===== src/rtl/instr_fetch_unit_pkg.sv =====
// Shared constants, FSM state encoding and fetch-buffer entry type for the IF stage.
// Optional trace output in instr_fetch_unit is enabled by defining IF_TRACE_EN.
package instr_fetch_unit_pkg;

  localparam logic [31:0] INSTR_NOP    = 32'h0000_0013;
  localparam logic [31:0] CPU_RST_ADDR = 32'h0000_0000;
  localparam logic [31:0] ZERO_WORD    = 32'h0000_0000;

  typedef enum logic [1:0] {
    IF_IDLE = 2'd0,
    IF_REQ  = 2'd1,
    IF_DROP = 2'd2
  } if_state_e;

  typedef struct packed {
    logic [31:0] pc;
    logic [31:0] instr;
  } fetch_entry_t;

  function automatic logic [31:0] word_align(input logic [31:0] addr);
    return {addr[31:2], 2'b00};
  endfunction

endpackage


===== src/rtl/instr_fetch_unit_fetch_buf.sv =====
// Synchronous FIFO of {pc, instr} fetch results; flush empties it in one edge.
// Same-edge push and pop are legal at any occupancy, including full.
module instr_fetch_unit_fetch_buf
  import instr_fetch_unit_pkg::*;
#(
  parameter int unsigned DEPTH = 2,
  localparam int unsigned AW = $clog2(DEPTH),
  localparam int unsigned CW = AW + 1
) (
  input  logic         clk_i,
  input  logic         rst_i,
  input  logic         push_i,
  input  logic         pop_i,
  input  logic         flush_i,
  input  fetch_entry_t wdata_i,
  output fetch_entry_t rdata_o,
  output logic [CW-1:0] count_o,
  output logic         full_o,
  output logic         empty_o
);

  fetch_entry_t  mem_q [DEPTH];
  logic [AW-1:0] wr_ptr_q, rd_ptr_q;
  logic [CW-1:0] count_q;

  always_ff @(posedge clk_i) begin
    if (rst_i || flush_i) begin
      wr_ptr_q <= '0;
      rd_ptr_q <= '0;
      count_q  <= '0;
    end else begin
      if (push_i) wr_ptr_q <= wr_ptr_q + 1'b1;
      if (pop_i)  rd_ptr_q <= rd_ptr_q + 1'b1;
      count_q <= count_q + CW'(push_i) - CW'(pop_i);
    end
  end

  always_ff @(posedge clk_i) begin
    if (!rst_i && !flush_i && push_i) mem_q[wr_ptr_q] <= wdata_i;
  end

  assign rdata_o = mem_q[rd_ptr_q];
  assign count_o = count_q;
  assign full_o  = (count_q == CW'(DEPTH));
  assign empty_o = (count_q == '0);

endmodule


===== src/rtl/instr_fetch_unit.sv =====
// IF stage: owns the PC, fetches over imem req/ack, buffers words and feeds IF/ID.
// Define IF_TRACE_EN to $display every pop and every redirect target.
//
// state   | meaning
// IF_IDLE | buffer full, no request outstanding
// IF_REQ  | request to addr_q outstanding (req_q=0 only in the cycle after reset)
// IF_DROP | request outstanding for a stale address; its ack'd word is discarded
module instr_fetch_unit
  import instr_fetch_unit_pkg::*;
#(
  parameter logic [31:0] RST_ADDR  = CPU_RST_ADDR,
  parameter int unsigned BUF_DEPTH = 2
) (
  input  logic        clk_i_IF,
  input  logic        rst_i_IF,
  input  logic        stall_i_IF,
  input  logic        redirect_i_IF,
  input  logic [31:0] redirect_pc_i_IF,
  output logic        imem_req_o_IF,
  output logic [31:0] imem_addr_o_IF,
  input  logic        imem_ack_i_IF,
  input  logic [31:0] imem_rdata_i_IF,
  output logic [31:0] instr_o_IF,
  output logic [31:0] pc_addr_o_IF,
  output logic        valid_o_IF
);

  localparam int unsigned CW = $clog2(BUF_DEPTH) + 1;

  if_state_e     state_q;
  logic          req_q;
  logic [31:0]   pc_q, addr_q;
  logic [31:0]   instr_q, pc_addr_q;
  logic          valid_q;

  logic [31:0]   redirect_pc;
  logic          buf_push, buf_pop, buf_full, buf_empty, room_after_push;
  logic [CW-1:0] buf_count, occ_after;
  fetch_entry_t  buf_head;

  assign redirect_pc = word_align(redirect_pc_i_IF);
  assign buf_pop     = !redirect_i_IF && !stall_i_IF && !buf_empty;
  assign buf_push    = (state_q == IF_REQ) && req_q && imem_ack_i_IF && !redirect_i_IF;
  assign occ_after   = buf_count + CW'(buf_push) - CW'(buf_pop);
  assign room_after_push = (occ_after < CW'(BUF_DEPTH));

  instr_fetch_unit_fetch_buf #(.DEPTH(BUF_DEPTH)) u_fetch_buf (
    .clk_i   (clk_i_IF),
    .rst_i   (rst_i_IF),
    .push_i  (buf_push),
    .pop_i   (buf_pop),
    .flush_i (redirect_i_IF),
    .wdata_i ('{pc: pc_q, instr: imem_rdata_i_IF}),
    .rdata_o (buf_head),
    .count_o (buf_count),
    .full_o  (buf_full),
    .empty_o (buf_empty)
  );

  // addr_q is held through DROP so the address stays stable while the stale request completes
  always_ff @(posedge clk_i_IF) begin
    if (rst_i_IF) begin
      state_q <= IF_REQ;
      req_q   <= 1'b0;
      pc_q    <= RST_ADDR;
      addr_q  <= RST_ADDR;
    end else begin
      case (state_q)
        IF_IDLE: begin
          if (redirect_i_IF) begin
            pc_q    <= redirect_pc;
            addr_q  <= redirect_pc;
            state_q <= IF_REQ;
            req_q   <= 1'b1;
          end else if (!buf_full || buf_pop) begin
            state_q <= IF_REQ;
            req_q   <= 1'b1;
          end
        end
        IF_REQ: begin
          if (!req_q) begin
            req_q <= 1'b1;
            if (redirect_i_IF) begin
              pc_q   <= redirect_pc;
              addr_q <= redirect_pc;
            end
          end else if (redirect_i_IF) begin
            pc_q <= redirect_pc;
            if (imem_ack_i_IF) addr_q <= redirect_pc;
            else               state_q <= IF_DROP;
          end else if (imem_ack_i_IF) begin
            pc_q   <= pc_q + 32'd4;
            addr_q <= pc_q + 32'd4;
            if (!room_after_push) begin
              state_q <= IF_IDLE;
              req_q   <= 1'b0;
            end
          end
        end
        IF_DROP: begin
          if (redirect_i_IF) pc_q <= redirect_pc;
          if (imem_ack_i_IF) begin
            state_q <= IF_REQ;
            addr_q  <= redirect_i_IF ? redirect_pc : pc_q;
          end
        end
        default: begin
          state_q <= IF_REQ;
          req_q   <= 1'b1;
          addr_q  <= pc_q;
        end
      endcase
    end
  end

  always_ff @(posedge clk_i_IF) begin
    if (rst_i_IF) begin
      instr_q   <= INSTR_NOP;
      pc_addr_q <= RST_ADDR;
      valid_q   <= 1'b0;
    end else if (redirect_i_IF) begin
      instr_q <= INSTR_NOP;
      valid_q <= 1'b0;
    end else if (!stall_i_IF) begin
      if (!buf_empty) begin
        instr_q   <= buf_head.instr;
        pc_addr_q <= buf_head.pc;
        valid_q   <= 1'b1;
      end else begin
        instr_q <= INSTR_NOP;
        valid_q <= 1'b0;
      end
    end
  end

`ifdef IF_TRACE_EN
  always_ff @(posedge clk_i_IF) begin
    if (!rst_i_IF) begin
      if (buf_pop)       $display("IF pop pc=%h instr=%h", buf_head.pc, buf_head.instr);
      if (redirect_i_IF) $display("IF redirect target=%h", redirect_pc);
    end
  end
`else
  // trace disabled: no extra logic
`endif

  assign imem_req_o_IF  = req_q;
  assign imem_addr_o_IF = addr_q;
  assign instr_o_IF     = instr_q;
  assign pc_addr_o_IF   = pc_addr_q;
  assign valid_o_IF     = valid_q;

endmodule


===== config.mk =====
export PLATFORM = ihp-sg13g2
export DESIGN_NAME = instr_fetch_unit
export DESIGN_NICKNAME = d
export VERILOG_FILES = /design/src/rtl/instr_fetch_unit_pkg.sv /design/src/rtl/instr_fetch_unit_fetch_buf.sv /design/src/rtl/instr_fetch_unit.sv
export SDC_FILE = /design/constraint.sdc
export NUM_CORES = 1
export LEC_CHECK = 0
export ABC_AREA = 1
export BUFFER_PORTS_ARGS = -buffer_cell sg13g2_buf_4
export CAP_MARGIN = 20
export CORE_UTILIZATION = 58
export DETAILED_ROUTE_END_ITERATION = 12
export PLACE_DENSITY = 0.82
export SLEW_MARGIN = 20
export SYNTH_ARGS = -nofsm -noshare
export SYNTH_HDL_FRONTEND = slang
export SYNTH_SLANG_ARGS = --single-unit

===== constraint.sdc =====
create_clock -name clk_i_IF -period 2.2 [get_ports clk_i_IF]
set_input_delay 0.22 -clock clk_i_IF [delete_from_list [all_inputs] [get_ports clk_i_IF]]
set_output_delay 0.22 -clock clk_i_IF [all_outputs]
set_load 0.02 [all_outputs]

==> key figures, run 1 <==
Finish
  • Share of cells above drive strength 1: 11.9%
  • Register area: roughly 13,000 sq um
  • NumNets Final: 2,145
  • Antenna cells: 0
  • Most frequent cells in the layout: tiehi, dfrbpq_1, nand2_1, o21ai_1, a21oi_1
  • # fillers: 1,797
  • Area growth, synth to finish: 28.9%
  • Multi-input logic area: 9130 sq um
  • Most common cell after layout, fill and taps aside: tiehi

Clocking
  • # H-tree levels: 3
  • CTS tree: done
  • Clock Path Buffers: 3
  • CTS buffer count: 43
  • Clock transition at the registers of the reported paths: 30 ps
  • Hold_buf cts: 0
  • Worst skew pair latency: 310 ps
  • Root Driver: buf_8
  • CTS Sinks: around 270

STA
  • Slew HR: a little under nine tenths
  • Slew Viols, Final: 0
  • Tcrit/Tclk final: 94.4%
  • Max Clk Rate: around 480 MHz
  • Setup Skew: 11.5 ps
  • Max-fanout violation count: 0
  • Crit path setup slack, layout: 124 ps
  • Post-layout min period: 2080 ps
  • Final Hold Viols: 0
  • Worst slew pin tran: 352 ps
  • Endpoints failing setup: 0
  • Final hold slack: around 110 ps

Die
  • Io pins: between 150 and 200
  • Num rows: 53
  • Core Region: 40,400 sq um
  • Tap Count: 0
  • Starting Density: between 50% and 60%
  • Die H: between 200 and 250 um
  • Die width: 237 um
  • Full die area: 56,300 sq um

Place
  • # port buffers: 164
  • Final HPWL DP: 37,700 um
  • Gpl congestion: 0.512
  • Post-Place Setup Slack: -22.8 ps

Detailed routing
  • Wire length on Metal4: approximately 2300 um
  • Post-route ant nets: 0
  • Total Wirelength: 48,900 um
  • Drc violations: 0
  • Via/cell ratio: 5.75
  • Total number of vias: between 10,000 and 15,000
  • Metal3 WL post-DR: 21,500 um
  • Initial DRC count: 925
  • WL Metal2: 25,000 um
  • WL/cell: approximately 24 um
  • First drt pass iteration count: 4

Power and ir drop
  • Power, Total: 13.5 mW
  • Power density over the cells: 441 nW/um^2
  • Leak pwr: 812 nW
  • Worst VDD drop: 0.00857 V

Run status
  • Status: finished clean

Setup path
  • Critical setup path kind: register to register
  • Critical Path Sink Type: register
  • CP required: 2380 ps
  • Crit path launch type: register
  • WP data arrival: 2250 ps
  • CP Max Fanout: 7

Run
  • Max-Cap Viols: 0

Synth
  • Post-synthesis average cell area: 15.5 sq um
  • Yosys reg bits: between 200 and 300
  • Seq/Total Area, Yosys: 54.7%
  • Yosys cell types: 31
  • Synth Cell Area: 23,700 sq um
  • Syn. warnings: 1
  • Cells after Synth: around 1,500

GRT
  • First-pass GRT wire length: 77,100 um
  • GRT Total Usage: between 10% and 20%
  • Total gr overflow: 0
  • Largest net degree at the start of global routing: 9
  • Initial antenna violation count: 0
  • Number of global-route vias before repair: 11,900

Worst hold path
  • Worst Hold Class: primary input to register
## worst paths after layout
check / endpoint / cells after the start / slack, ps / start
min reg2reg: u_fetch_buf.mem_q[0][40] / 2 / 280 / u_fetch_buf.mem_q[0][40]
max reg2reg: imem_addr_o_IF[25] / 16 / 120 / pc_q[4]
max: imem_addr_o_IF[25] / 16 / 120 / pc_q[4]
min: u_fetch_buf.mem_q[0][27] / 3 / 110 / imem_rdata_i_IF[27]
## repair_timing
item	4_1_cts	5_1_grt
pin swaps	1	5
setup buffers	2	9
endpoints found under the setup margin	35	101
resized for setup	0	7
## cells in the mapped netlist
master / number / share of area [%]
dfrbpq_1: 265 / 55
nand2_1: 259 / 7.9
o21ai_1: 245 / 9.4
a21oi_1: 229 / 8.8
inv_1: 116 / 2.7
buf_1: 103 / 3.1
nor2b_1: 69 / 2.6
a22oi_1: 40 / 1.8
nor2_1: 39 / 1.2
nand2b_1: 36 / 1.4
a221oi_1: 27 / 1.7
nand3_1: 25 / 0.96
nor3_1: 23 / 0.88
nand4_1: 12 / 0.55
inv_2: 6 / 0.18
a21o_1: 5 / 0.27
buf_4: 5 / 0.31
buf_8: 4 / 0.40
nor4_1: 4 / 0.18
nand2_2: 3 / 0.14
nor3_2: 3 / 0.21
and2_1: 2 / 0.076
dlygate4sd2_1: 2 / 0.12
nand3b_1: 2 / 0.11
nor2_2: 2 / 0.092
buf_2: 1 / 0.038
dlygate4sd1_1: 1 / 0.061
nand2b_2: 1 / 0.061
tiehi: 1 / 0.031
xnor2_1: 1 / 0.061
xor2_1: 1 / 0.061
## final cells by class
| cell class | instances | area share (%) |
|---|---|---|
| clock buffer | 50 | 6.77 |
| inverter | 122 | 2.21 |
| tie | 265 | 6.29 |
| clock inverter | 1 | 0.0178 |
| timing repair buffer | 351 | 12.4 |
| sequential | 265 | 42.4 |
| multi-input combinational | 1028 | 29.8 |
## worst max-delay path, cell delays in order (launching register included)
cell,delay (ps)
dfrbpq_1,230
nand2_2,70
nor2_2,60
nand4_1,150
nor3_2,140
nand4_1,160
nor3_2,200
buf_2,130
nand4_1,90
buf_2,120
nor3_2,120
buf_8,120
nand2_2,60
nand2_1,40
a21oi_1,30
a21oi_1,130
a21oi_1,90
## through the flow
step	utilization [%]	std cells	TNS (ps)	cell area, sq um
final	75.8	2082	0	30600
after global routing	75.8	2082	-175	30600
after CTS	75.5	2073	0	30500
after detailed placement	70.3	2020	-26.0	28400
after global placement	70.3	2020	0	28400
after floorplan	-	1796	0	25700
## metal layers
layer | up-vias | share of wire, % | global-route usage [%]
Metal1 | 6234 | - | -
Metal3 | 415 | 44 | 18.0
Metal5 | - | 0.17 | 0
Metal4 | 10 | 4.7 | 0.201
Metal2 | 5309 | 51 | 28.1
## state kept, by name (all words and copies together) (netlist names), named ones only
| register | count |
|---|---|
| instr_o_IF | 32 |
| pc_addr_o_IF | 32 |
| u_fetch_buf.wr_ptr_q | 1 |
| imem_req_o_IF | 1 |
| u_fetch_buf.rd_ptr_q | 1 |
| pc_q | 32 |
| u_fetch_buf.mem_q | 128 |
| u_fetch_buf.count_o | 2 |
| valid_o_IF | 1 |
| state_q | 2 |
| imem_addr_o_IF | 32 |
## cell families after synthesis
group | count (synthesis) | synth area share, %
compound gates | 546 | 21.9
simple gates | 480 | 16.4
flops | 265 | 54.7
buf+inv | 238 | 6.92
xor+xnor | 2 | 0.122
other cells | 1 | 0.0306
## power breakdown
part / switching (mW) / internal [mW]
Sequential: 0.224 / 7.27
Clock: 1.46 / 3.00
Combinational: 0.881 / 0.646
No activity file was read; power rests on OpenSTA's default activity.
==> inputs of run 2 (changes only) <==
--- a/config.mk
+++ b/config.mk
@@ -8,6 +8,7 @@
 export ABC_AREA = 1
 export BUFFER_PORTS_ARGS = -buffer_cell sg13g2_buf_4
 export CAP_MARGIN = 20
+export CORE_MARGIN = 20
 export CORE_UTILIZATION = 58
 export DETAILED_ROUTE_END_ITERATION = 12
 export PLACE_DENSITY = 0.82
==> key figures, run 2 (synthesized netlist as in run 1, its figures left out) <==
STA
  • Crit path setup slack, layout: 105 ps (-18.9 ps)
  • Setup Skew: 14.0 ps (+2.53 ps)
  • Max Clk Rate: 477 MHz (-0.90%)
  • Post-layout min period: 2090 ps (+18.9 ps)
  • Endpoints failing setup: 0 (unchanged)
  • Tcrit/Tclk final: 95.2% (+0.86 points)
  • Worst slew pin tran: 350 ps (-1.66 ps)
  • Final Hold Viols: 0 (unchanged)
  • Post-route setup TNS: 0 ps (unchanged)
  • Slew Viols, Final: 0 (unchanged)
  • Slew HR: 86.0% (about the same)
  • Max-fanout violation count: 0 (unchanged)

Setup path
  • Reg2Reg Setup Slack: 110 ps (-20 ps)
  • Crit-path max cell delay: 220 ps (about the same)
  • Critical Path Sink Type: register
  • R2R cell count: 15 (-1)
  • CP required: 2380 ps (about the same)
  • CP Max Fanout: 7 (unchanged)
  • Crit path max-delay family: simple AND/OR/NAND/NOR gates
  • Crit path launch type: register
  • Reg2reg end: imem_addr_o_IF[27]
  • Critical-path top delay cell: nor3_2
  • Critical setup path kind: register to register
  • WP buf/inv: 2 (-1)
  • WP data arrival: 2280 ps (+30 ps)
  • Worst path cell trace: nand2_2 > nor2_2 > nand4_1 > nor3_2 > nand4_1 > nor3_2 > nand4_1 > buf_4 > nor3_2 > buf_8 > nand2_2 > o21ai_1 > nand2_1 > nand2_2 > a21oi_2
  • FF-to-FF Start: pc_q[2]
  • Worst setup path start: pc_q[2]

Detailed routing
  • Initial DRC count: 816 (-12%)
  • Drc violations: 0 (unchanged)
  • Total number of vias: 12,100 (+1.1%)
  • Via/cell ratio: 5.82 (+1.3%)
  • Post-route ant nets: 0 (unchanged)
  • Total Wirelength: 49,700 um (+1.5%)
  • WL/cell: 23.9 um (+1.6%)
  • First drt pass iteration count: 5 (+1)

Power and ir drop
  • Power density over the cells: 441 nW/um^2 (about the same)
  • Clk pwr share: 32.9% (-0.2 points)
  • Pint: 10.9 mW (about the same)
  • Leak pwr: 787 nW (-3.1%)
  • Sw Ratio: 19.1% (about the same)
  • Psw: 2.57 mW (about the same)
  • Combinational fraction of design power: 11.4% (about the same)
  • Register share of total power: 55.6% (about the same)
  • Worst VDD drop: 0.00923 V (+7.7%)

Clocking
  • Hold_buf cts: 0 (unchanged)
  • CTS tree: done
  • Clock Path Buffers: 3 (unchanged)
  • Root Driver: buf_8
  • Clock transition at the registers of the reported paths: 30 ps (about the same)
  • # H-tree levels: 3 (unchanged)
  • CTS buffer count: 43 (unchanged)
  • CTS Sinks: 265 (unchanged)
  • Worst skew pair latency: 310 ps (about the same)

Place
  • # port buffers: 164 (unchanged)
  • Area post-placement: 28,300 sq um (-0.24%)
  • DP Cell Count: 2,013 (-0.35%)
  • Post-Place Setup Slack: -91.3 ps (-68.5 ps)
  • Gpl congestion: 0.528 (+3.0%)
  • Final HPWL DP: 37,900 um (+0.49%)

Die
  • Die H: 242 um (+2.1%)
  • Tap Count: 0 (unchanged)
  • Io pins: 167 (unchanged)
  • Num rows: 52 (-1.9%)
  • Full die area: 58,700 sq um (+4.3%)
  • Starting Density: 59.8% (+0.99 points)
  • Die width: 242 um (+2.1%)
  • Core Region: 39,700 sq um (-1.7%)

GRT
  • Total gr overflow: 0 (unchanged)
  • Largest net degree at the start of global routing: 9 (unchanged)
  • First-pass GRT wire length: 77,400 um (+0.38%)
  • Number of global-route vias before repair: 11,800 (-1.3%)
  • Initial antenna violation count: 0 (unchanged)
  • GRT Total Usage: 10.9% (-0.39 points)

Finish
  • NumNets Final: 2,142 (-0.14%)
  • Design area: 30,600 sq um (about the same)
  • Largest Register: u_fetch_buf.mem_q
  • Antenna cells: 0 (unchanged)
  • Share of cells above drive strength 1: 12.1% (+0.21 points)
  • Area growth, synth to finish: 28.8% (about the same)
  • Non-filler instance count after layout: 2,079 (-0.14%)
  • Most common cell after layout, fill and taps aside: tiehi
  • Util after Layout: 77.0% (+1.2 points)
  • Most frequent cells in the layout: tiehi, dfrbpq_1, nand2_1, o21ai_1, a21oi_1
  • Largest register FFs: 128 (unchanged)

Run
  • Max-Cap Viols: 0 (unchanged)

Worst hold path
  • Hold Crit Endpoint: state_q[1]
  • Worst Hold Class: primary input to register
  • WHS Path Cells: 2 (-1)
  • Min-delay src: rst_i_IF

Run status
  • Status: finished clean
## run 2: cell count changes in the layout (fill, tap and decap cells not counted), sizes merged
cell,change
buf,-3
## run 2: area by class of cell
cell class | instances | area [sq um]
Sequential cell | 265 | 13000
Multi-Input combinational cell | 1028 | 9140
Timing Repair Buffer | 348 | 3770
Inverter | 122 | 677
Fill cell | 1654 | 9140
Clock buffer | 50 | 2070
Clock inverter | 1 | 5.44
Tie cell | 265 | 1920
## run 2: what timing repair did
item,CTS,global route
gates resized for setup,2,13
pin swaps,1,7
endpoints found under the setup margin,29,96
setup buffers,2,13
## run 2: metal layers
layer	global-route usage (%)	routed length, um
Metal2	27.4	25200
Metal3	17.4	22000
Metal4	0.0967	2420
Metal5	0	60
## run 2: worst max-delay path by stage
stage / end / slack, ps / depth (start not counted)
2_1_floorplan: imem_addr_o_IF[30] / 290 / 13
3_3_place_gp: imem_addr_o_IF[25] / 30 / 13
3_5_place_dp: u_fetch_buf.mem_q[0][39] / -90 / 14
4_1_cts: u_fetch_buf.mem_q[0][39] / 20 / 14
5_1_grt: pc_q[27] / -30 / 15
6_report: imem_addr_o_IF[27] / 110 / 15
## run 2: worst register-to-register path, stage by stage (launching register included)
cell	delay, ps
dfrbpq_2	210
nand2_2	90
nor2_2	100
nand4_1	170
nor3_2	130
nand4_1	180
nor3_2	220
nand4_1	160
buf_4	110
nor3_2	100
buf_8	110
nand2_2	60
o21ai_1	120
nand2_1	80
nand2_2	50
a21oi_2	60
## run 2: stage by stage
| stage | power (mW) | hold slack (ps) |
|---|---|---|
| finish | 13.5 | 83.7 |
| global route | 13.9 | 56.7 |
| CTS | 13.5 | 56.7 |
| detailed placement | 9.02 | 279 |
| global placement | 8.95 | 275 |
| floorplan | 8.52 | 266 |
## run 2: power by group through the flow
stage / Combinational [mW] / Clock (mW) / Sequential (mW)
2_1_floorplan: 1.01 / 0 / 7.51
3_3_place_gp: 1.43 / 0 / 7.52
3_5_place_dp: 1.48 / 0 / 7.54
4_1_cts: 1.51 / 4.47 / 7.49
5_1_grt: 1.71 / 4.65 / 7.54
6_report: 1.54 / 4.44 / 7.50
==> inputs of run 3 (changes only) <==
--- a/config.mk
+++ b/config.mk
@@ -11,7 +11,7 @@
 export CORE_MARGIN = 20
 export CORE_UTILIZATION = 58
 export DETAILED_ROUTE_END_ITERATION = 12
-export PLACE_DENSITY = 0.82
+export PLACE_DENSITY = 0.91
 export SLEW_MARGIN = 20
 export SYNTH_ARGS = -nofsm -noshare
 export SYNTH_HDL_FRONTEND = slang
==> key figures, run 3 (synthesized netlist as in run 1, its figures left out) <==
Run status
  • Status: finished clean

STA
  • Worst slew pin tran: 350 ps (+0.0284 ps)
  • Setup Skew: 16.7 ps (+2.69 ps)
  • Tcrit/Tclk final: 94.0% (-1.2 points)
  • Post-layout min period: 2070 ps (-26.7 ps)
  • Slew HR: 86.0% (about the same)
  • Max-fanout violation count: 0 (unchanged)
  • Crit path setup slack, layout: 132 ps (+26.7 ps)
  • Max Clk Rate: 484 MHz (+1.3%)
  • Post-route setup TNS: 0 ps (unchanged)
  • Slew Viols, Final: 0 (unchanged)
  • Endpoints failing setup: 0 (unchanged)
  • Final Hold Viols: 0 (unchanged)

Finish
  • Most frequent cells in the layout: tiehi, dfrbpq_1, nand2_1, o21ai_1, a21oi_1
  • Antenna cells: 0 (unchanged)
  • NumNets Final: 2,155 (+0.61%)
  • Area growth, synth to finish: 29.1%
  • # fillers: 1,558 (-5.8%)
  • Largest Register: u_fetch_buf.mem_q
  • Largest register FFs: 128 (unchanged)
  • Design area: 30,600 sq um (+0.21%)
  • Multi-input logic area: 9120 sq um (-0.24%)
  • Most common cell after layout, fill and taps aside: tiehi
  • Util after Layout: 77.2% (+0.16 points)
  • Register area: 13,000 sq um (about the same)
  • Share of cells above drive strength 1: 11.7% (-0.41 points)

Detailed routing
  • First drt pass iteration count: 5 (unchanged)
  • WL/cell: 25.2 um (+5.5%)
  • Post-route ant nets: 0 (unchanged)
  • Total number of vias: 12,600 (+4.3%)
  • Drc violations: 0 (unchanged)
  • Initial DRC count: 1,060 (+30%)
  • WL Metal2: 26,700 um (+5.8%)
  • Via/cell ratio: 6.03 (+3.7%)
  • Wire length on Metal4: 3690 um (+53%)
  • Metal3 WL post-DR: 22,300 um (+1.5%)
  • Total Wirelength: 52,700 um (+6.2%)
  • Top sig layer: Metal5

Die
  • Core Region: 39,700 sq um (unchanged)
  • Starting Density: 59.8% (unchanged)
  • Die H: 242 um (unchanged)
  • Die width: 242 um (unchanged)
  • Full die area: 58,700 sq um (unchanged)
  • Num rows: 52 (unchanged)
  • Tap Count: 0 (unchanged)
  • Io pins: 167 (unchanged)

Clocking
  • Clock Path Buffers: 3 (unchanged)
  • CTS tree: done
  • # H-tree levels: 3 (unchanged)
  • CTS Sinks: 265 (unchanged)
  • Clock transition at the registers of the reported paths: 30 ps (about the same)
  • Root Driver: buf_8
  • CTS buffer count: 43 (unchanged)
  • Worst skew pair latency: 310 ps (about the same)
  • Hold_buf cts: 0 (unchanged)

Setup path
  • Critical-path top delay cell: dfrbpq_1
  • Worst path cell trace: nand2_2 > nor2_2 > nand4_1 > buf_1 > buf_1 > buf_1 > buf_1 > buf_1 > buf_1 > buf_1 > buf_1 > buf_1 > buf_1 > nor2_1 > a22oi_1 > o21ai_1 > nand2_2 > nand4_1 > nor2b_1
  • CP required: 2380 ps (about the same)
  • Crit path launch type: register
  • Critical Path Sink Type: register
  • R2R cell count: 19 (+4)
  • Critical setup path kind: register to register
  • Crit-path max cell delay: 220 ps (about the same)
  • CP Max Fanout: 4 (-3)
  • WP data arrival: 2250 ps (-30 ps)
  • Critical path's most frequent cell: buf_1

GRT
  • First-pass GRT wire length: 82,400 um (+6.6%)
  • Largest net degree at the start of global routing: 9 (unchanged)
  • GRT Total Usage: 11.7% (+0.74 points)
  • Initial antenna violation count: 0 (unchanged)
  • Number of global-route vias before repair: 12,300 (+4.7%)
  • Total gr overflow: 0 (unchanged)

Worst hold path
  • Worst Hold Class: primary input to register
  • WHS Path Cells: 3 (+1)

Place
  • Area post-placement: 28,400 sq um (+0.16%)
  • # port buffers: 164 (unchanged)
  • Gpl congestion: 0.528 (+0.13%)
  • Final HPWL DP: 39,900 um (+5.2%)
  • Post-Place Setup Slack: -28.6 ps (+62.7 ps)

Run
  • Max-Cap Viols: 0 (unchanged)

Power and ir drop
  • Leak pwr: 805 nW (+2.3%)
  • Worst VDD drop: 0.0179 V (+94%)
  • Power, Total: 13.5 mW (+0.18%)
  • Power density over the cells: 441 nW/um^2 (about the same)
[run 3: cell types whose count changed in the layout (fill, tap and decap cells not counted), sizes merged]
cell and delta:
buf +13
[run 3: per-layer routing]
metal,GRT usage (%),vias to the layer above
Metal5,0,-
Metal4,0.416,19
Metal3,17.7,638
Metal2,30.0,5696
Metal1,-,6269
[run 3: stage by stage]
stage          hold slack, ps  std cells
2_1_floorplan             266       1796
3_3_place_gp              276       2019
3_5_place_dp              279       2020
4_1_cts                  90.5       2077
5_1_grt                  90.7       2092
6_report                  109       2092
[run 3: power breakdown]
| group | switching [mW] | total [mW] | internal [mW] |
|---|---|---|---|
| Sequential | 0.239 | 7.51 | 7.27 |
| Clock | 1.45 | 4.44 | 3.00 |
| Combinational | 0.913 | 1.55 | 0.641 |
[run 3: layout make-up]
type,instances,share of cell area (%)
clock buffers,50,6.76
repair buffers,361,12.6
flip-flops and latches,265,42.4
multi-input cells,1028,29.8
tie cells,265,6.28
clock inverters,1,0.0178
inverters,122,2.20
[run 3: final timing paths]
check	startpoint	slack (ps)	to
min reg2reg	u_fetch_buf.mem_q[0][47]	280	u_fetch_buf.mem_q[0][47]
max	pc_q[3]	130	imem_addr_o_IF[11]
min	imem_rdata_i_IF[20]	110	u_fetch_buf.mem_q[1][20]
max reg2reg	pc_q[3]	130	imem_addr_o_IF[11]
[run 3: timing repair]
item / CTS / global route
setup buffers: 6 / 15
endpoints found under the setup margin: 6 / 85
pin swaps: 1 / 5
resized for setup: 0 / 5
[run 3: worst max-delay path, delay by kind of cell (launching register included)]
kind                   cells  cell delay (ps)
and+or+nand+nor            7              740
DFF                        1              220
AOI/OAI and AO/OA          2              210
buffers and inverters     10              760
